[config.mk]
export PLATFORM = ihp-sg13g2
export DESIGN_NAME = edge_event_arbiter
export DESIGN_NICKNAME = d
export VERILOG_FILES = /design/src/rtl/edge_event_arbiter.sv
export SDC_FILE = /design/constraint.sdc
export NUM_CORES = 1
export LEC_CHECK = 0
export BUFFER_PORTS_ARGS = -buffer_cell sg13g2_buf_2
export CORE_UTILIZATION = 38
export DETAILED_ROUTE_END_ITERATION = 10
export PLACE_DENSITY = 0.64
export SKIP_LAST_GASP = 1
export SYNTH_ARGS = -nofsm -noshare
export SYNTH_HDL_FRONTEND = slang
export SYNTH_SLANG_ARGS = --single-unit
[constraint.sdc]
create_clock -name clk -period 4.2 [get_ports clk]
set_input_delay 0.63 -clock clk [delete_from_list [all_inputs] [get_ports clk]]
set_output_delay 0.63 -clock clk [all_outputs]
set_load 0.05 [all_outputs]
[src/rtl/edge_event_arbiter.sv]
// edge_event_arbiter: per-channel rising/falling edge detector that holds each
// detected edge as a pending event and hands pending events round-robin to one
// valid/ready event port, counting events lost when a channel re-fires before
// its previous event has left the pending store.
module edge_event_arbiter #(
    parameter int NCH = 4,
    parameter int CW  = 8
) (
    input  logic                   clk,
    input  logic                   rst,
    input  logic [NCH-1:0]         sig_i,
    input  logic [NCH-1:0]         rise_en_i,
    input  logic [NCH-1:0]         fall_en_i,
    output logic                   evt_valid_o,
    input  logic                   evt_ready_i,
    output logic [$clog2(NCH)-1:0] evt_ch_o,
    output logic                   evt_rise_o,
    output logic                   ovf_o,
    output logic [CW-1:0]          ovf_cnt_o,
    input  logic                   clr_ovf_i
);
    localparam int CHW  = $clog2(NCH);
    localparam int CNTW = $clog2(NCH + 1);
    localparam int SUMW = CW + CNTW;

    typedef enum logic { ARM = 1'b0, RUN = 1'b1 } state_t;

    state_t          state_q, state_d;
    logic [NCH-1:0]  prev_q, prev_d;
    logic [NCH-1:0]  pend_q, pend_d;
    logic [NCH-1:0]  ptype_q, ptype_d;
    logic            evt_valid_q, evt_valid_d;
    logic [CHW-1:0]  evt_ch_q, evt_ch_d;
    logic            evt_rise_q, evt_rise_d;
    logic [CHW-1:0]  last_grant_q, last_grant_d;
    logic            ovf_q, ovf_d;
    logic [CW-1:0]   ovf_cnt_q, ovf_cnt_d;

    logic            run;
    logic [NCH-1:0]  rise_det, fall_det, edge_det;
    logic            slot_free;
    logic            grant_vld;
    logic [CHW-1:0]  grant_ch;
    logic [CHW:0]    idx;
    logic [NCH-1:0]  load_vec;
    logic [NCH-1:0]  drop_vec;
    logic [CNTW-1:0] drop_cnt;

    // Add a per-cycle drop count to the overflow counter, sticking at all-ones.
    function automatic logic [CW-1:0] sat_add(input logic [CW-1:0]   base,
                                              input logic [CNTW-1:0] inc);
        logic [SUMW-1:0] sum;
        sum = {{CNTW{1'b0}}, base} + {{CW{1'b0}}, inc};
        if (|sum[SUMW-1:CW]) begin
            return {CW{1'b1}};
        end
        return sum[CW-1:0];
    endfunction

    // Edge detection against last cycle's sample; nothing fires while arming.
    always_comb begin
        run      = (state_q == RUN);
        rise_det = {NCH{run}} & sig_i & ~prev_q & rise_en_i;
        fall_det = {NCH{run}} & ~sig_i & prev_q & fall_en_i;
        edge_det = rise_det | fall_det;
    end

    // Round-robin grant over pending channels, starting just after the last winner.
    always_comb begin
        slot_free = ~evt_valid_q | evt_ready_i;
        grant_vld = 1'b0;
        grant_ch  = '0;
        idx       = '0;
        if (slot_free) begin
            for (int i = 1; i <= NCH; i++) begin
                idx = {1'b0, last_grant_q} + (CHW+1)'(i);
                if (idx >= (CHW+1)'(NCH)) begin
                    idx = idx - (CHW+1)'(NCH);
                end
                if (!grant_vld && pend_q[idx[CHW-1:0]]) begin
                    grant_vld = 1'b1;
                    grant_ch  = idx[CHW-1:0];
                end
            end
        end
        load_vec = '0;
        if (grant_vld) begin
            load_vec[grant_ch] = 1'b1;
        end
    end

    // Pending store update: a channel being moved into the slot can take a fresh
    // edge in the same cycle; otherwise a second edge on a busy channel is lost.
    always_comb begin
        pend_d   = pend_q;
        ptype_d  = ptype_q;
        drop_vec = '0;
        drop_cnt = '0;
        for (int c = 0; c < NCH; c++) begin
            if (load_vec[c]) begin
                pend_d[c] = 1'b0;
            end
            if (edge_det[c]) begin
                if (load_vec[c] || !pend_q[c]) begin
                    pend_d[c]  = 1'b1;
                    ptype_d[c] = rise_det[c];
                end else begin
                    drop_vec[c] = 1'b1;
                end
            end
            drop_cnt = drop_cnt + CNTW'(drop_vec[c]);
        end
    end

    // Event slot: load the granted channel, empty on accept, otherwise hold steady.
    always_comb begin
        evt_valid_d  = evt_valid_q;
        evt_ch_d     = evt_ch_q;
        evt_rise_d   = evt_rise_q;
        last_grant_d = last_grant_q;
        if (grant_vld) begin
            evt_valid_d  = 1'b1;
            evt_ch_d     = grant_ch;
            evt_rise_d   = ptype_q[grant_ch];
            last_grant_d = grant_ch;
        end else if (slot_free) begin
            evt_valid_d = 1'b0;
        end
    end

    // Overflow flag and counter; a clear still lets this cycle's drops register.
    always_comb begin
        ovf_d     = clr_ovf_i ? 1'b0 : ovf_q;
        ovf_cnt_d = clr_ovf_i ? '0   : ovf_cnt_q;
        if (|drop_vec) begin
            ovf_d = 1'b1;
        end
        ovf_cnt_d = sat_add(ovf_cnt_d, drop_cnt);
    end

    // Sequencing: one arming cycle after reset loads prev so a level already high
    // at reset release is not mistaken for an edge.
    always_comb begin
        prev_d  = sig_i;
        state_d = state_q;
        case (state_q)
            ARM:     state_d = RUN;
            RUN:     state_d = RUN;
            default: state_d = ARM;
        endcase
    end

    // State registers; reset discards all pending and in-slot events at once.
    always_ff @(posedge clk or negedge rst) begin
        if (!rst) begin
            state_q      <= ARM;
            prev_q       <= '0;
            pend_q       <= '0;
            ptype_q      <= '0;
            evt_valid_q  <= 1'b0;
            evt_ch_q     <= '0;
            evt_rise_q   <= 1'b0;
            last_grant_q <= CHW'(NCH - 1);
            ovf_q        <= 1'b0;
            ovf_cnt_q    <= '0;
        end else begin
            state_q      <= state_d;
            prev_q       <= prev_d;
            pend_q       <= pend_d;
            ptype_q      <= ptype_d;
            evt_valid_q  <= evt_valid_d;
            evt_ch_q     <= evt_ch_d;
            evt_rise_q   <= evt_rise_d;
            last_grant_q <= last_grant_d;
            ovf_q        <= ovf_d;
            ovf_cnt_q    <= ovf_cnt_d;
        end
    end

    assign evt_valid_o = evt_valid_q;
    assign evt_ch_o    = evt_ch_q;
    assign evt_rise_o  = evt_rise_q;
    assign ovf_o       = ovf_q;
    assign ovf_cnt_o   = ovf_cnt_q;

endmodule

==> flow_summary.yaml <==
worst_setup_path:
  path_cells: "buf_2, nand2_1, o21ai_1, nand3_1, nand4_1, nand4_1, a221oi_1, and4_1, nand2_2, a221oi_1"
  cp-start-kind: "input pin"
  crit_arrival_ns: 2.40
  r2r_start: "last_grant_q[1]"
  crit_path_max_incr_delay_ns: 0.40
  r2r_cells: 10
  crit_fanout: 8
  crit_slowest_cell: "a221oi_1"
  critical_path_class: "in2reg"
  crit_path_end_kind: "flip-flop"
  cp-startpoint: "sig_i[1]"
  r2r_slack_ns: 2.00
  r2r-end: "ovf_cnt_o[6]"
  required_ns: 4.26
cts:
  root_buffer: "buf_4"
  path_clk_slew_ns: 0.05
  post_cts_resize_count: 0
  hold_buffers: 0
  cts.sinks: 28
  cts_buffers: 5
  cts_setup_buffers: 0
  insertion_delay_ns: 0.20
  cts_htree_levels: 2
  clockBufferDepth: 2
  cts_tree: "done"
finish:
  fin_cells: 254
  drive_gt1_share_pct: 13.8
  nNetsFinal: 272
  syn2layout_area_growth_pct: 8.87
  antenna_cells: 0
timing:
  drv_slew: 0
  setup_violations: 0
  grt_setup_unrepaired: "false"
  tightest_slew_ns: 0.495
  min_period_over_period_pct: 55.7
  fin_tns_setup_ns: 0
  skew_ns: 0.00155
  timing.fmax_mhz: 428
  fanout_violations: 0
  min_period_ns: 2.34
  slew_headroom_pct: 80.3
  hold_viol: 0
min_path:
  hp-start: "evt_ch_o[0]"
  min_path_type: "reg2reg"
  hold_depth: 2
  min_to: "evt_ch_o[0]"
yosys:
  yosysWarnings: 1
  synth_area_leaders: "dfrbpq_1 (42%), nand2_1 (8.5%), a21oi_1 (5.6%), nand4_1 (4.4%), o21ai_1 (3.6%)"
  syn_inst: 221
  ys_types: 30
  synth_nets: 237
  yosysTopAreaCell: "dfrbpq_1"
  synth_area_per_cell_um2: 14.6
  yosysSeqAreaShare_pct: 42.4
  synthesis.area_mm2: 0.00323
  ys_seq_elements: 28
  yosys.area.top_type_share_pct: 42.4
placed_design:
  placed_cells: 249
  gp_congestion: 0.495
  dp_hpwl_mm: 4.69
  port-buffer-count: 28
global_routing:
  track_usage_pct: 5.32
  gr-usage-metal3_pct: 8.73
  top_usage_layer: "Metal2"
  metal2_usage_pct: 13.0
  grt_antenna_before_repair: 0
  gr-total-overflow: 0
  grt_first_pass_wirelength_mm: 9.57
  grt_pass1_vias: 1662
  grt_util_metal4_pct: 0
  grt_max_degree: 9
route:
  drc: 0
  ant_nets: 0
  via_per_inst: 6.41
  firstDrtPassIters: 4
  wl_per_cell_um: 23.0
  drt_iter0_drc: 103
  totalWireLength_mm: 5.83
  vias: 1628
die:
  die_w_um: 127
  dieArea_mm2: 0.0162
  initial_core_util_pct: 38.9
  core_area_mm2: 0.00832
  io_pins: 29
  rows: 24
  die_y_um: 127
  tap_cells: 0
job:
  cap_viol_max_count: 0
power_and_ir_drop:
  p_per_area_mw_per_mm2: 266
  vdd_drop_max_mv: 2.12
  finalPower_mw: 0.936
  leakage_nw: 313
run_status:
  outcome: "finished, final reports clean"
## cells in the final DEF (no fill, tap or decap), drive strengths merged, types with 9 or more instances in the layout
master / count
buf: 42
nand2: 39
dfrbpq: 28
a21oi: 20
o21ai: 13
nand4: 13
inv: 12
nor2: 11
nand3: 9
nor2b: 9
## kinds of logic (layout without fill, tap and decap cells)
logic type / after synthesis / count (layout) / synth area share, %
AOI/OAI and AO/OA: 47 / 47 / 14.9
and+or+nand+nor: 116 / 116 / 32.4
DFF: 28 / 28 / 42.4
muxes: 5 / 5 / 3.42
xor gates and xnor gates: 3 / 3 / 1.35
buffers and inverters: 21 / 54 / 5.28
other: 1 / 1 / 0.224
## metrics by stage
step           hold slack (ns)  worst slack [ns]  util, %  cell area [um2]
3_5_place_dp             0.282              1.68     41.4             3450
6_report                 0.291              1.86     42.3             3520
2_1_floorplan            0.268              2.04        -             3230
5_1_grt                  0.312              1.67     42.3             3520
3_3_place_gp             0.282              1.72     41.4             3450
4_1_cts                  0.296              1.89     42.3             3520
## sequential cells by signal, indices dropped and copies added (netlist names)
| signal | count |
|---|---|
| ovf_cnt_o | 8 |
| pend_q | 4 |
| prev_q | 4 |
| ptype_q | 4 |
| evt_ch_o | 2 |
| last_grant_q | 2 |
| evt_rise_o | 1 |
| evt_valid_o | 1 |
| ovf_o | 1 |
| run | 1 |
## per-layer routing
layer	up-vias	routed length [um]
Metal5	-	15
Metal4	2	96
Metal3	17	2730
Metal2	737	2990
Metal1	872	-
## critical path: cells and delay by family
| kind | cells | cell delay [ns] |
|---|---|---|
| AO/OA/AOI/OAI | 3 | 0.65 |
| buffers and inverters | 1 | 0.07 |
| AND/OR/NAND/NOR | 6 | 1.06 |
## how the worst max path moves through the flow
stage                        end  slack [ns]  cells after the start
CTS                 ovf_cnt_o[6]        1.89                     10
global route        ovf_cnt_o[6]        1.67                     10
detailed placement  ovf_cnt_o[6]        1.68                     10
finish              ovf_cnt_o[6]        1.86                     10
floorplan           ovf_cnt_o[6]        2.04                     11
global placement    ovf_cnt_o[6]        1.72                     10
## synthesized netlist by cell type (all sizes together)
cell,number
and4,3
and3,3
or2,2
a21oi,20
tiehi,1
a22oi,4
nand4,13
mux4,1
dfrbpq,28
nand3b,7
nand2,39
a221oi,7
xnor2,3
inv,12
o21ai,13
buf,9
a21o,3
and2,7
nor2,11
nand3,9
nor2b,9
nand2b,6
nor4,1
nor3,6
mux2,4
## where the power goes
| part | switching (mW) | internal [mW] | total, mW |
|---|---|---|---|
| Sequential | 0.0439 | 0.437 | 0.481 |
| Combinational | 0.208 | 0.147 | 0.355 |
| Clock | 0.0557 | 0.0441 | 0.100 |
| Total | 0.308 | 0.628 | 0.936 |
## cell type report
class	instances	area, um2
Multi-Input combinational cell	171	1680
Inverter	12	65.3
Tie cell	1	7.26
Clock buffer	5	72.6
Sequential cell	28	1370
Fill cell	527	4800
Timing Repair Buffer	37	319
(Power assumes the default switching activity.)
